**src/rtl/pdmafifo_read_ctrl.sv**
```systemverilog
// pdmafifo_read_ctrl
//   Read-side controller for the PDMA FIFO RAM. It owns the read pointer and
//   compares it with the write pointer. It issues read address and enable to a
//   pipelined RAM that has RD_LAT cycles of read latency. Returned words go into
//   a small circular skid buffer, which drives a valid/ready stream. The read
//   pointer, including its wrap bit, is handed back so the writer can compute
//   full.
//
// Ports
//   clk         single clock for the block
//   rst_n       asynchronous active-low reset
//   wptr        write pointer with wrap bit (AWIDTH+1), clk-synchronous
//   flush       one-cycle flush: drops unread, in-flight and buffered data
//   ren         RAM read enable
//   raddr       RAM read address (AWIDTH)
//   rdata       RAM read data, valid RD_LAT cycles after ren
//   rptr        read pointer with wrap bit (AWIDTH+1), to the write side
//   dout        stream data (head of the skid buffer)
//   dout_valid  dout holds a word
//   dout_ready  consumer accepts dout this cycle
//   empty       nothing left in RAM, in flight or buffered
module pdmafifo_read_ctrl #(
  parameter int DWIDTH  = 32,
  parameter int AWIDTH  = 7,
  parameter int RD_LAT  = 2,
  parameter int BUF_DEP = 3
) (
  input  logic              clk,
  input  logic              rst_n,
  input  logic [AWIDTH:0]   wptr,
  input  logic              flush,
  output logic              ren,
  output logic [AWIDTH-1:0] raddr,
  input  logic [DWIDTH-1:0] rdata,
  output logic [AWIDTH:0]   rptr,
  output logic [DWIDTH-1:0] dout,
  output logic              dout_valid,
  input  logic              dout_ready,
  output logic              empty
);

  localparam int CW = $clog2(BUF_DEP + 1);
  localparam int IW = (BUF_DEP > 1) ? $clog2(BUF_DEP) : 1;
  localparam int OW = $clog2(BUF_DEP + RD_LAT + 1) + 1;

  logic [AWIDTH:0]   rptr_reg;
  logic [RD_LAT-1:0] vpipe_reg;
  logic [RD_LAT-1:0] vpipe_next;
  logic [IW-1:0]     head_reg;
  logic [IW-1:0]     tail_reg;
  logic [CW-1:0]     count_reg;
  logic [DWIDTH-1:0] buf_mem [BUF_DEP];

  logic          ram_empty;
  logic          push;
  logic          pop;
  logic [OW-1:0] inflight;
  logic [OW-1:0] occ;

  function automatic logic [IW-1:0] next_idx(input logic [IW-1:0] idx);
    return (idx == IW'(BUF_DEP - 1)) ? '0 : idx + IW'(1);
  endfunction

  assign ram_empty  = (rptr_reg == wptr);
  assign raddr      = rptr_reg[AWIDTH-1:0];
  assign rptr       = rptr_reg;
  assign dout_valid = (count_reg != '0);
  // Hold dout at zero while nothing is buffered so reset and idle look clean.
  assign dout       = dout_valid ? buf_mem[head_reg] : '0;
  assign pop        = dout_valid & dout_ready;
  // The tail of the valid pipe marks the cycle in which rdata belongs to us.
  assign push       = vpipe_reg[RD_LAT-1];

  always_comb begin
    inflight = '0;
    for (int i = 0; i < RD_LAT; i++) begin
      inflight = inflight + OW'(vpipe_reg[i]);
    end
  end

  assign occ = inflight + OW'(count_reg);

  // Credit check: every issued read has a guaranteed buffer slot. A pop in
  // the same cycle frees one slot, so streaming continues at full rate.
  assign ren   = !ram_empty && !flush && ((occ - OW'(pop)) < OW'(BUF_DEP));
  assign empty = ram_empty && (occ == '0);

  always_comb begin
    vpipe_next    = vpipe_reg << 1;
    vpipe_next[0] = ren;
  end

  always_ff @(posedge clk or negedge rst_n) begin
    if (!rst_n) begin
      rptr_reg  <= '0;
      vpipe_reg <= '0;
      head_reg  <= '0;
      tail_reg  <= '0;
      count_reg <= '0;
    end else if (flush) begin
      // Jump over all unread data. Any rdata still in the RAM pipeline is
      // ignored because its valid marker is cleared here.
      rptr_reg  <= wptr;
      vpipe_reg <= '0;
      head_reg  <= '0;
      tail_reg  <= '0;
      count_reg <= '0;
    end else begin
      if (ren) begin
        rptr_reg <= rptr_reg + (AWIDTH+1)'(1);
      end
      vpipe_reg <= vpipe_next;
      if (push) begin
        tail_reg <= next_idx(tail_reg);
      end
      if (pop) begin
        head_reg <= next_idx(head_reg);
      end
      count_reg <= count_reg + CW'(push) - CW'(pop);
    end
  end

  // Buffer storage has no reset. dout is masked while the buffer is empty.
  always_ff @(posedge clk) begin
    if (push && !flush) begin
      buf_mem[tail_reg] <= rdata;
    end
  end

endmodule

```
**config.mk**
```make
export PLATFORM = ihp-sg13g2
export DESIGN_NAME = pdmafifo_read_ctrl
export DESIGN_NICKNAME = d
export VERILOG_FILES = /design/src/rtl/pdmafifo_read_ctrl.sv
export SDC_FILE = /design/constraint.sdc
export NUM_CORES = 1
export LEC_CHECK = 0
export BUFFER_PORTS_ARGS = -buffer_cell sg13g2_buf_2
export CAP_MARGIN = 5
export CORE_UTILIZATION = 36
export CTS_BUF_LIST = sg13g2_buf_16
export DETAILED_ROUTE_END_ITERATION = 8
export PLACE_DENSITY = 0.69
export SYNTH_ARGS = -nofsm -noshare
export SYNTH_HDL_FRONTEND = slang
export SYNTH_SLANG_ARGS = --single-unit
export TNS_END_PERCENT = 100
```
**constraint.sdc**
```tcl
create_clock -name clk -period 1 [get_ports clk]
set_input_delay 0.05 -clock clk [delete_from_list [all_inputs] [get_ports clk]]
set_output_delay 0.05 -clock clk [all_outputs]
set_load 0.01 [all_outputs]
```
==> impl_metrics.xml, run 1 <==
<?xml version="1.0" encoding="UTF-8"?>
<metrics>
  <group name="run">
    <metric name="maxCapViolations" unit="">0</metric>
  </group>
  <group name="place">
    <metric name="place.detailed.instances" unit="">758</metric>
    <metric name="numPortBuffers" unit="">93</metric>
    <metric name="place_area" unit="um^2">12200</metric>
    <metric name="detailedPlacementHpwl" unit="um">14500</metric>
    <metric name="finalWeightedCongestion" unit="">0.521</metric>
  </group>
  <group name="finish">
    <metric name="finish.cell_count_without_fillers" unit="">814</metric>
    <metric name="design.final.nets" unit="">845</metric>
    <metric name="flow.area_growth_from_synthesis" unit="%">37.7</metric>
    <metric name="postLayoutCellArea" unit="um^2">14100</metric>
    <metric name="number_of_flip_flops_in_the_largest_register" unit="">96</metric>
    <metric name="antenna_cells" unit="">0</metric>
    <metric name="drive_above_1_share" unit="%">29.6</metric>
  </group>
  <group name="timing">
    <metric name="final.period_utilization" unit="%">122</metric>
    <metric name="fin_ws" unit="ps">-219</metric>
    <metric name="slew_violations" unit="">0</metric>
    <metric name="worst_slew_margin_rel" unit="%">92.5</metric>
    <metric name="setup_total_negative_slack" unit="ps">-11950</metric>
    <metric name="drv_fanout" unit="">1</metric>
    <metric name="fin_crit" unit="ps">1220</metric>
    <metric name="max_slew.worst_pin.slew" unit="ps">189</metric>
    <metric name="report.final.hold_viol_count" unit="">0</metric>
    <metric name="setup_violations" unit="">137</metric>
    <metric name="grt_setup_unrepaired" unit="">yes</metric>
    <metric name="maximum_clock_frequency" unit="GHz">0.821</metric>
    <metric name="finalClockSkew" unit="ps">9.91</metric>
    <metric name="holdWs" unit="ps">30.4</metric>
  </group>
  <group name="clocking">
    <metric name="cts_tree" unit="">built</metric>
    <metric name="clockBufferDepth" unit="">2</metric>
    <metric name="cts_bufs_inserted" unit="">17</metric>
    <metric name="cts_max_level" unit="">4</metric>
    <metric name="clk_root_buffer_cell" unit="">buf_16</metric>
    <metric name="worst_setup_hold_path_clk_slew" unit="ps">30</metric>
    <metric name="cts_sinks" unit="">112</metric>
    <metric name="clkLatencyLatePin" unit="ps">220</metric>
  </group>
  <group name="synth">
    <metric name="synth.top_cells.by_count" unit="">112 x dfrbpq_1, 96 x mux2_1, 74 x nand2_1</metric>
    <metric name="netlist_top_cells_area" unit="">dfrbpq_1 54%, mux2_1 17%, a21oi_1 6.5%</metric>
    <metric name="number_of_warnings_reported_in_the_yosys_synthesis_log" unit="">1</metric>
    <metric name="syn_area" unit="um^2">10200</metric>
    <metric name="yosysTopAreaCellShare" unit="%">53.7</metric>
    <metric name="netlist_instances" unit="">532</metric>
    <metric name="syn_area_per_cell" unit="um^2">19.2</metric>
    <metric name="synth_seq_cells" unit="">112</metric>
    <metric name="post-synth-top-count-cell" unit="">dfrbpq_1</metric>
    <metric name="synth_cell_types" unit="">30</metric>
    <metric name="synth_flop_cell" unit="">dfrbpq_1</metric>
    <metric name="proportion_of_synthesized_chip_area_in_sequential_cells" unit="%">53.7</metric>
    <metric name="synth_top_cell_by_area" unit="">dfrbpq_1</metric>
  </group>
  <group name="outcome">
    <metric name="violated_checks" unit="">fanout limit, setup timing</metric>
    <metric name="status" unit="">complete, but fails checks</metric>
  </group>
  <group name="floorplanning">
    <metric name="nWellTaps" unit="">0</metric>
    <metric name="initial_core_util" unit="%">36.6</metric>
    <metric name="die_h" unit="um">203</metric>
    <metric name="top_level_ports" unit="">94</metric>
    <metric name="fp.dieArea" unit="um^2">41400</metric>
    <metric name="die_w" unit="um">203</metric>
    <metric name="floorplan.rows" unit="">44</metric>
    <metric name="core_region_area" unit="um^2">27900</metric>
  </group>
  <group name="grt">
    <metric name="global_route_wire_length_before_repair" unit="um">29600</metric>
    <metric name="grt_max_degree" unit="">17</metric>
    <metric name="grt.overflow.total" unit="">0</metric>
    <metric name="antenna_found_initial" unit="">0</metric>
    <metric name="all_layer_gr_usage" unit="%">6.30</metric>
    <metric name="via_count_of_the_first_global_routing_pass" unit="">4589</metric>
  </group>
  <group name="power_and_ir_drop">
    <metric name="power.switching" unit="mW">2.34</metric>
    <metric name="seqPwrFrac" unit="%">57.2</metric>
    <metric name="max-vdd-ir-drop" unit="uV">15200</metric>
    <metric name="cellPowerDensity" unit="nW/um^2">919</metric>
    <metric name="cell_internal_pwr" unit="mW">10.6</metric>
    <metric name="leakage" unit="nW">970</metric>
    <metric name="switching_share" unit="%">18.1</metric>
    <metric name="combPwrFrac" unit="%">13.1</metric>
    <metric name="clock_power_share" unit="%">29.6</metric>
    <metric name="total_power" unit="mW">12.9</metric>
  </group>
  <group name="setup_path">
    <metric name="start_kind" unit="">register</metric>
    <metric name="worst-path-max-fanout" unit="">4</metric>
    <metric name="cp.arrival" unit="ps">1320</metric>
    <metric name="crit_required" unit="ps">1100</metric>
    <metric name="worst-setup-path-type" unit="">register to register</metric>
    <metric name="endpoint_kind" unit="">register</metric>
  </group>
  <group name="detailed_routing">
    <metric name="drt-pass1-iter-count" unit="">4</metric>
    <metric name="drc" unit="">0</metric>
    <metric name="routed_wire_length" unit="um">19400</metric>
    <metric name="route.detailed.wl_per_inst" unit="um">23.8</metric>
    <metric name="drt-initial-drc-count" unit="">145</metric>
    <metric name="antenna_left" unit="">0</metric>
    <metric name="routed_via_density" unit="">5.13</metric>
    <metric name="vias" unit="">4176</metric>
  </group>
  <group name="worst_hold_path">
    <metric name="hp-class" unit="">primary input to register</metric>
  </group>
</metrics>
## worst paths after layout
kind	start	end	slack, ps	cells after the start
setup / recovery	count_reg[0]$_DFF_PN0_	rptr[5]$_DFFE_PN0P_	-220	8
hold / removal	wptr[2]	rptr[2]$_DFFE_PN0P_	30	3
setup reg to reg	count_reg[0]$_DFF_PN0_	rptr[5]$_DFFE_PN0P_	-220	8
hold reg to reg	buf_mem[2][0]$_DFFE_PP_	buf_mem[2][0]$_DFFE_PP_	320	1
max in group asynchronous	rst_n	head_reg[1]$_DFFE_PN0P_	740	2
min in group asynchronous	rst_n	rptr[0]$_DFFE_PN0P_	60	1
## routing by layer
metal / share of wire [%] / routed length, um / global-route usage (%) / vias up
Metal2: 55 / 10700 / 15.6 / 1795
Metal1: - / - / - / 2358
Metal3: 44 / 8580 / 10.2 / 23
Metal5: 0 / 0 / 0 / -
Metal4: 0.38 / 74 / 0 / 0
## critical path, stage by stage (launching register included)
cell and delay [ps]:
dfrbpq_2 200, xor2_1 110, a221oi_1 200, buf_2 140, buf_2 80, buf_2 80, o21ai_1 70, or4_1 180
nand3_1 50
## per-stage QoR
step                      setup slack, ps  util (%)
after floorplan                     -53.9         -
after global placement               -108      43.8
after detailed placement             -117      43.8
after CTS                            -213      48.3
after global routing                 -301      50.4
final                                -219      50.4
## power groups by stage
stage                     Combinational [mW]  Sequential [mW]  Clock (mW)
after floorplan                         1.01             7.38           0
after global placement                  1.45             7.42           0
after detailed placement                1.48             7.45           0
after CTS                               1.56             7.40        3.91
after global routing                    1.86             7.46        4.09
final                                   1.70             7.40        3.83
## layout by cell type, fill, tap and decap left out, types with 3 or more instances in the layout
cell           count
buf_2            110
dfrbpq_1         104
mux2_1            96
tiehi             96
nand2_1           71
a21oi_1           68
buf_8             38
buf_1             37
nor2_2            34
buf_16            23
inv_1             21
o21ai_1           13
nor2_1            10
xor2_1             9
nor2b_1            8
dfrbpq_2           8
nand3_1            7
buf_4              7
nor3_2             6
or4_1              6
a21oi_2            5
dlygate4sd3_1      5
nor3_1             4
and2_1             3
nor4_2             3
nand2_2            3
## final cells by class
type                            instances  area (um^2)
Inverter                                8         74.4
Multi-Input combinational cell        363         4330
Clock inverter                         15         81.6
Clock buffer                           17          771
Tie cell                               96          697
Sequential cell                       112         5500
Timing Repair Buffer                  203         2620
Fill cell                            1591        13900
## what timing repair did
action / in CTS / in global routing
pin swaps: 10 / 36
setup buffers: 14 / 6
endpoints found under the hold margin: 0 / 11
setup endpoints to repair: 104 / 142
resized for setup: 41 / 72
gates cloned: 0 / 0
hold buffers: 0 / 5
## kinds of logic (layout without fill, tap and decap cells)
logic type | count (synthesis) | count (layout) | synth area share (%)
AOI/OAI and AO/OA | 90 | 90 | 8.13
xor gates and xnor gates | 10 | 10 | 1.42
buffers and inverters | 56 | 243 | 5.93
DFF | 112 | 112 | 53.7
muxes | 96 | 96 | 17.0
other | 1 | 96 | 0.0710
and+or+nand+nor | 167 | 167 | 13.7
(Power assumes the default switching activity.)
==> run 2: changes to the inputs <==
CORE_UTILIZATION = 45   (was 36)
PLACE_DENSITY = 0.81   (was 0.69)
==> run 2 against run 1 <==
Compared with the run above: the run still ends with fanout limit, setup timing unresolved; utilization grew 11 points; sequential share of layout area grew 1.1 points; power shrank 0.86%; worst hold slack gained 6.5 ps; count of clock-buffer cells in the layout is the same; setup slack lost 29 ps; combinational power shrank 5%; first-iteration DRC count grew 35%; flip-flop and latch count is the same; fmax shrank 2.3%; routed wire length grew 2.8%; global-route usage grew 1.6 points; largest power group unchanged.
==> impl_metrics.xml, run 2 (same netlist as run 1, synthesis figures left out) <==
<?xml version="1.0" encoding="UTF-8"?>
<metrics>
  <group name="finish">
    <metric name="antenna_cells" unit="">0</metric>
    <metric name="mostFrequentLayoutCell" unit="">buf_2</metric>
    <metric name="drive_above_1_share" unit="%">24.0</metric>
    <metric name="number_of_flip_flops_in_the_largest_register" unit="">96</metric>
    <metric name="flow.area_growth_from_synthesis" unit="%">34.0</metric>
    <metric name="layout_common_cells" unit="">113 x buf_2, 103 x dfrbpq_1, 96 x mux2_1, 96 x tiehi</metric>
    <metric name="postLayoutCellArea" unit="um^2">13700</metric>
    <metric name="design.final.nets" unit="">857</metric>
  </group>
  <group name="detailed_routing">
    <metric name="route.layer.metal2.wl" unit="um">11300</metric>
    <metric name="dr_wl_metal3" unit="um">8260</metric>
    <metric name="drc" unit="">0</metric>
    <metric name="vias" unit="">4491</metric>
    <metric name="routed_wire_length" unit="um">19900</metric>
    <metric name="drt-pass1-iter-count" unit="">4</metric>
    <metric name="routed_via_density" unit="">5.44</metric>
    <metric name="drt-initial-drc-count" unit="">196</metric>
    <metric name="route.detailed.wl_per_inst" unit="um">24.2</metric>
    <metric name="antenna_left" unit="">0</metric>
    <metric name="metal4WireLength" unit="um">419</metric>
  </group>
  <group name="grt">
    <metric name="antenna_found_initial" unit="">0</metric>
    <metric name="grt_max_degree" unit="">17</metric>
    <metric name="grt.overflow.total" unit="">0</metric>
    <metric name="all_layer_gr_usage" unit="%">7.93</metric>
    <metric name="global_route_wire_length_before_repair" unit="um">31000</metric>
    <metric name="via_count_of_the_first_global_routing_pass" unit="">4738</metric>
  </group>
  <group name="clocking">
    <metric name="worst_setup_hold_path_clk_slew" unit="ps">30</metric>
    <metric name="cts_tree" unit="">built</metric>
    <metric name="cts_max_level" unit="">4</metric>
    <metric name="clkLatencyLatePin" unit="ps">220</metric>
    <metric name="clockBufferDepth" unit="">2</metric>
    <metric name="cts_bufs_inserted" unit="">17</metric>
    <metric name="cts_sinks" unit="">112</metric>
    <metric name="holdBufCountCts" unit="">0</metric>
    <metric name="clk_root_buffer_cell" unit="">buf_16</metric>
  </group>
  <group name="floorplanning">
    <metric name="die_h" unit="um">186</metric>
    <metric name="top_level_ports" unit="">94</metric>
    <metric name="nWellTaps" unit="">0</metric>
    <metric name="core_region_area" unit="um^2">22100</metric>
    <metric name="die_w" unit="um">186</metric>
    <metric name="floorplan.rows" unit="">39</metric>
    <metric name="initial_core_util" unit="%">46.1</metric>
    <metric name="fp.dieArea" unit="um^2">34500</metric>
  </group>
  <group name="timing">
    <metric name="slew_violations" unit="">0</metric>
    <metric name="fin_crit" unit="ps">1250</metric>
    <metric name="finalClockSkew" unit="ps">2.43</metric>
    <metric name="final.period_utilization" unit="%">125</metric>
    <metric name="fin_ws" unit="ps">-248</metric>
    <metric name="worst_slew_margin_rel" unit="%">90.4</metric>
    <metric name="drv_fanout" unit="">1</metric>
    <metric name="report.final.hold_viol_count" unit="">0</metric>
    <metric name="max_slew.worst_pin.slew" unit="ps">241</metric>
    <metric name="grt_setup_unrepaired" unit="">yes</metric>
    <metric name="maximum_clock_frequency" unit="GHz">0.802</metric>
    <metric name="setup_violations" unit="">110</metric>
  </group>
  <group name="place">
    <metric name="numPortBuffers" unit="">93</metric>
    <metric name="finalWeightedCongestion" unit="">0.559</metric>
    <metric name="place_area" unit="um^2">12100</metric>
    <metric name="detailedPlacementHpwl" unit="um">15200</metric>
  </group>
  <group name="power_and_ir_drop">
    <metric name="leakage" unit="nW">631</metric>
    <metric name="total_power" unit="mW">12.8</metric>
    <metric name="cellPowerDensity" unit="nW/um^2">936</metric>
    <metric name="max-vdd-ir-drop" unit="uV">14700</metric>
  </group>
  <group name="setup_path">
    <metric name="timing.critical_path.from" unit="">count_reg[0]$_DFF_PN0_</metric>
    <metric name="crit_path_max_incr_delay" unit="ps">200</metric>
    <metric name="cp_cell_sequence" unit="">buf_8 -&gt; o21ai_1 -&gt; a21oi_1 -&gt; a21o_1 -&gt; buf_8 -&gt; buf_8 -&gt; nor3_2 -&gt; buf_2</metric>
    <metric name="crit_required" unit="ps">950</metric>
    <metric name="start_kind" unit="">register</metric>
    <metric name="crit_top_cell" unit="">buf_8</metric>
    <metric name="crit_path_top_delay_cell" unit="">dfrbpq_2</metric>
    <metric name="rr_startpoint" unit="">count_reg[0]$_DFF_PN0_</metric>
    <metric name="endpoint_kind" unit="">output port</metric>
    <metric name="rrSetupSlack" unit="ps">-220</metric>
    <metric name="worst-path-max-fanout" unit="">4</metric>
    <metric name="worst-setup-path-type" unit="">register to output port</metric>
    <metric name="worst-r2r-cell-count" unit="">9</metric>
    <metric name="worst_setup_path_endpoint" unit="">ren</metric>
    <metric name="worstReg2RegEnd" unit="">rptr[7]$_DFFE_PN0P_</metric>
    <metric name="cp.arrival" unit="ps">1200</metric>
  </group>
  <group name="worst_hold_path">
    <metric name="hp-class" unit="">primary input to asynchronous set/reset pin</metric>
  </group>
  <group name="outcome">
    <metric name="status" unit="">complete, but fails checks</metric>
    <metric name="violated_checks" unit="">fanout limit, setup timing</metric>
  </group>
  <group name="run">
    <metric name="maxCapViolations" unit="">0</metric>
  </group>
</metrics>
run 2: cell count changes in the layout (fill, tap and decap cells not counted), sizes merged:
cell,before,now
dlygate4sd3,5,0
buf,215,232
run 2: what timing repair did:
action	4_1_cts	5_1_grt
gates resized for setup	40	27
setup endpoints to repair	132	142
setup buffers	31	11
pin swaps	12	14
run 2: layer usage:
| metal | track usage (%) | share of wire, % | vias to the layer above |
|---|---|---|---|
| Metal1 | - | - | 2386 |
| Metal2 | 20.4 | 56 | 2015 |
| Metal3 | 12.1 | 41 | 86 |
| Metal4 | 0.0391 | 2.1 | 4 |
| Metal5 | 0 | 0.065 | - |
run 2: critical path: cells and delay by family (launching register included):
| kind | cells | cell delay (ps) |
|---|---|---|
| buffers and inverters | 4 | 350 |
| AO/OA/AOI/OAI | 3 | 340 |
| flip-flops | 1 | 200 |
| AND/OR/NAND/NOR | 1 | 90 |
run 2: through the flow:
| step | hold slack [ps] | util (%) | cells | setup TNS [ps] | setup WS [ps] |
|---|---|---|---|---|---|
| 3_3_place_gp | 249 | 54.7 | 757 | -2380 | -82.6 |
| 2_1_floorplan | 147 | - | 627 | -2570 | -53.9 |
| 4_1_cts | 12.4 | 60.8 | 816 | -13330 | -271 |
| 3_5_place_dp | 256 | 54.7 | 757 | -7000 | -143 |
| 6_report | 36.9 | 61.9 | 826 | -9890 | -248 |
| 5_1_grt | 10.2 | 61.9 | 826 | -18160 | -310 |
run 2: worst min-delay path by stage:
stage	slack, ps	from	endpoint	depth (start not counted)
final	40	rst_n	rptr[7]$_DFFE_PN0P_	1
after CTS	10	rst_n	rptr[6]$_DFFE_PN0P_	1
after global routing	10	rst_n	rptr[7]$_DFFE_PN0P_	1
after floorplan	150	rst_n	count_reg[0]$_DFF_PN0_	0
after detailed placement	260	rst_n	rptr[6]$_DFFE_PN0P_	1
after global placement	250	wptr[2]	rptr[2]$_DFFE_PN0P_	3
run 2: cell type report:
class | count | area, um^2
multi-input combinational | 363 | 4190
timing repair buffer | 215 | 2410
fill | 1124 | 8450
clock buffer | 17 | 771
tie | 96 | 697
clock inverter | 15 | 81.6
inverter | 8 | 50.8
sequential | 112 | 5500
run 2: power by group:
part	total, mW	internal (mW)	switching [mW]
Combinational	1.61	0.906	0.708
Clock	3.80	2.50	1.30
Sequential	7.41	7.13	0.282
Total	12.8	10.5	2.29
==> run 3: changes to the inputs <==
BUFFER_PORTS_ARGS = default   (was -buffer_cell sg13g2_buf_2)
DONT_BUFFER_PORTS = 1   (was default)
PLACE_DENSITY = 0.75   (was 0.81)
==> run 3 against run 2 <==
Compared with the run above: the flow finishes with violations (hold timing, fanout limit, setup timing); setup slack improved by 66 ps; combinational power increased by 9%; count of clock-buffer cells in the layout unchanged; non-clock buffer count decreased by 62; critical path type is now register to register; critical path depth unchanged; first-iteration DRC count increased by 28%; cell count decreased by 7.5%; critical endpoint is now rptr[3]$_DFFE_PN0P_; highest routed layer is now Metal4; register-to-register slack improved by 40 ps; largest power group unchanged.
==> impl_metrics.xml, run 3 (same netlist as run 1, synthesis figures left out) <==
<?xml version="1.0" encoding="UTF-8"?>
<metrics>
  <group name="outcome">
    <metric name="status" unit="">complete, but fails checks</metric>
    <metric name="violated_checks" unit="">hold timing, fanout limit, setup timing</metric>
  </group>
  <group name="power_and_ir_drop">
    <metric name="cellPowerDensity" unit="nW/um^2">907</metric>
    <metric name="power.switching" unit="mW">2.40</metric>
    <metric name="seqPwrFrac" unit="%">57.3</metric>
    <metric name="clock_power_share" unit="%">29.2</metric>
    <metric name="cell_internal_pwr" unit="mW">10.6</metric>
    <metric name="max-vdd-ir-drop" unit="uV">11500</metric>
    <metric name="leakage" unit="nW">629</metric>
    <metric name="switching_share" unit="%">18.4</metric>
    <metric name="combPwrFrac" unit="%">13.5</metric>
    <metric name="total_power" unit="mW">13.0</metric>
  </group>
  <group name="floorplanning">
    <metric name="initial_core_util" unit="%">46.1</metric>
    <metric name="floorplan.rows" unit="">39</metric>
    <metric name="die_h" unit="um">186</metric>
    <metric name="core_region_area" unit="um^2">22100</metric>
    <metric name="nWellTaps" unit="">0</metric>
    <metric name="die_w" unit="um">186</metric>
    <metric name="top_level_ports" unit="">94</metric>
    <metric name="fp.dieArea" unit="um^2">34500</metric>
  </group>
  <group name="finish">
    <metric name="flow.area_growth_from_synthesis" unit="%">40.3</metric>
    <metric name="final_core_utilization" unit="%">64.8</metric>
    <metric name="layout_common_cells" unit="">105 x dfrbpq_1, 96 x mux2_1, 96 x tiehi</metric>
    <metric name="total_area_of_multi_input_combinational_cells" unit="um^2">4590</metric>
    <metric name="postLayoutCellArea" unit="um^2">14300</metric>
    <metric name="area_occupied_by_registers" unit="um^2">5500</metric>
    <metric name="number_of_flip_flops_in_the_largest_register" unit="">96</metric>
    <metric name="mostFrequentLayoutCell" unit="">dfrbpq_1</metric>
    <metric name="drive_above_1_share" unit="%">26.6</metric>
    <metric name="design.final.nets" unit="">795</metric>
    <metric name="antenna_cells" unit="">0</metric>
    <metric name="fillers" unit="">995</metric>
    <metric name="finish.cell_count_without_fillers" unit="">764</metric>
  </group>
  <group name="clocking">
    <metric name="clkLatencyLatePin" unit="ps">220</metric>
    <metric name="cts_sinks" unit="">112</metric>
    <metric name="cts_max_level" unit="">4</metric>
    <metric name="worst_setup_hold_path_clk_slew" unit="ps">30</metric>
    <metric name="clk_root_buffer_cell" unit="">buf_16</metric>
    <metric name="cts_tree" unit="">built</metric>
    <metric name="clockBufferDepth" unit="">2</metric>
    <metric name="cts_bufs_inserted" unit="">17</metric>
    <metric name="holdBufCountCts" unit="">47</metric>
  </group>
  <group name="setup_path">
    <metric name="crit_path_max_incr_delay" unit="ps">200</metric>
    <metric name="cp_cell_sequence" unit="">xor2_1 -&gt; a221oi_1 -&gt; buf_2 -&gt; buf_2 -&gt; o21ai_1 -&gt; buf_4 -&gt; o21ai_1 -&gt; nand3b_1</metric>
    <metric name="worst_path_dominant_cell_family" unit="">compound AO/OA/AOI/OAI gates</metric>
    <metric name="cp.buffers_inverters" unit="">3</metric>
    <metric name="rrSetupSlack" unit="ps">-180</metric>
    <metric name="crit_required" unit="ps">1090</metric>
    <metric name="worst-path-max-fanout" unit="">6</metric>
    <metric name="worst-setup-path-type" unit="">register to register</metric>
    <metric name="start_kind" unit="">register</metric>
    <metric name="cp.arrival" unit="ps">1270</metric>
    <metric name="endpoint_kind" unit="">register</metric>
    <metric name="crit_path_top_delay_cell" unit="">dfrbpq_2</metric>
  </group>
  <group name="detailed_routing">
    <metric name="metal4WireLength" unit="um">491</metric>
    <metric name="drt-pass1-iter-count" unit="">4</metric>
    <metric name="route.layer.metal2.wl" unit="um">11300</metric>
    <metric name="route.top_layer_used" unit="">Metal4</metric>
    <metric name="routed_via_density" unit="">5.60</metric>
    <metric name="drc" unit="">0</metric>
    <metric name="dr_wl_metal3" unit="um">8500</metric>
    <metric name="drt-initial-drc-count" unit="">250</metric>
    <metric name="vias" unit="">4279</metric>
    <metric name="routed_wire_length" unit="um">20300</metric>
    <metric name="route.detailed.wl_per_inst" unit="um">26.5</metric>
    <metric name="antenna_left" unit="">0</metric>
  </group>
  <group name="timing">
    <metric name="max_slew.worst_pin.slew" unit="ps">234</metric>
    <metric name="setup_total_negative_slack" unit="ps">-3870</metric>
    <metric name="grt_setup_unrepaired" unit="">yes</metric>
    <metric name="drv_fanout" unit="">1</metric>
    <metric name="maximum_clock_frequency" unit="GHz">0.846</metric>
    <metric name="final.period_utilization" unit="%">118</metric>
    <metric name="fin_ws" unit="ps">-181</metric>
    <metric name="slew_violations" unit="">0</metric>
    <metric name="report.final.hold_viol_count" unit="">11</metric>
    <metric name="setup_violations" unit="">79</metric>
    <metric name="holdWs" unit="ps">-110</metric>
    <metric name="fin_crit" unit="ps">1180</metric>
    <metric name="worst_slew_margin_rel" unit="%">90.7</metric>
    <metric name="finalClockSkew" unit="ps">2.00</metric>
  </group>
  <group name="grt">
    <metric name="global_route_wire_length_before_repair" unit="um">30900</metric>
    <metric name="grt_max_degree" unit="">35</metric>
    <metric name="via_count_of_the_first_global_routing_pass" unit="">4590</metric>
    <metric name="grt.overflow.total" unit="">0</metric>
    <metric name="all_layer_gr_usage" unit="%">7.93</metric>
    <metric name="antenna_found_initial" unit="">0</metric>
  </group>
  <group name="run">
    <metric name="maxCapViolations" unit="">0</metric>
  </group>
  <group name="place">
    <metric name="place.detailed.instances" unit="">663</metric>
    <metric name="finalWeightedCongestion" unit="">0.519</metric>
    <metric name="numPortBuffers" unit="">0</metric>
    <metric name="detailedPlacementHpwl" unit="um">14100</metric>
    <metric name="dp_worst_setup_slack" unit="ps">-129</metric>
    <metric name="place_area" unit="um^2">11300</metric>
  </group>
  <group name="worst_hold_path">
    <metric name="hp-class" unit="">primary input to register</metric>
  </group>
</metrics>
==> run 3: changes by cell type in the layout (fill, tap and decap cells not counted), sizes merged <==
| cell | change |
|---|---|
| buf | -109 |
| dlygate4sd3 | +47 |
==> run 3: cell type report <==
| cell class | count | area share [%] |
|---|---|---|
| inverter | 8 | 0.506 |
| tie | 96 | 4.86 |
| sequential | 112 | 38.3 |
| clock inverter | 15 | 0.569 |
| timing repair buffer | 153 | 18.3 |
| clock buffer | 17 | 5.38 |
| multi-input combinational | 363 | 32.0 |
==> run 3: per-layer routing <==
layer / vias up / GRT usage [%]
Metal5: - / 0
Metal1: 2266 / -
Metal2: 1935 / 19.9
Metal3: 78 / 12.5
Metal4: 0 / 0.0391
==> run 3: repair_timing <==
item	in CTS	in global routing
gates resized for setup	87	105
endpoints found under the hold margin	128	11
setup buffers	16	6
setup endpoints to repair	116	142
pin swaps	9	38
==> run 3: power groups by stage <==
| stage | clock network [mW] | logic (mW) | registers [mW] |
|---|---|---|---|
| after global routing | 4.01 | 1.92 | 7.52 |
| after CTS | 3.86 | 1.54 | 7.41 |
| after detailed placement | 0 | 1.26 | 7.46 |
| after floorplan | 0 | 1.01 | 7.38 |
| final | 3.80 | 1.76 | 7.46 |
| after global placement | 0 | 1.21 | 7.42 |
==> run 3: path summary, 6_finish.rpt <==
check,start,cells past startpoint,to
worst max-delay path,vpipe_reg[1]$_DFF_PN0_,8,rptr[3]$_DFFE_PN0P_
worst min-delay path,flush,1,head_reg[0]$_DFFE_PN0P_
worst max register to register,vpipe_reg[1]$_DFF_PN0_,8,rptr[3]$_DFFE_PN0P_
worst min register to register,buf_mem[2][17]$_DFFE_PP_,1,buf_mem[2][17]$_DFFE_PP_
max in group asynchronous,rst_n,2,tail_reg[0]$_DFFE_PN0P_
min in group asynchronous,rst_n,2,count_reg[0]$_DFF_PN0_
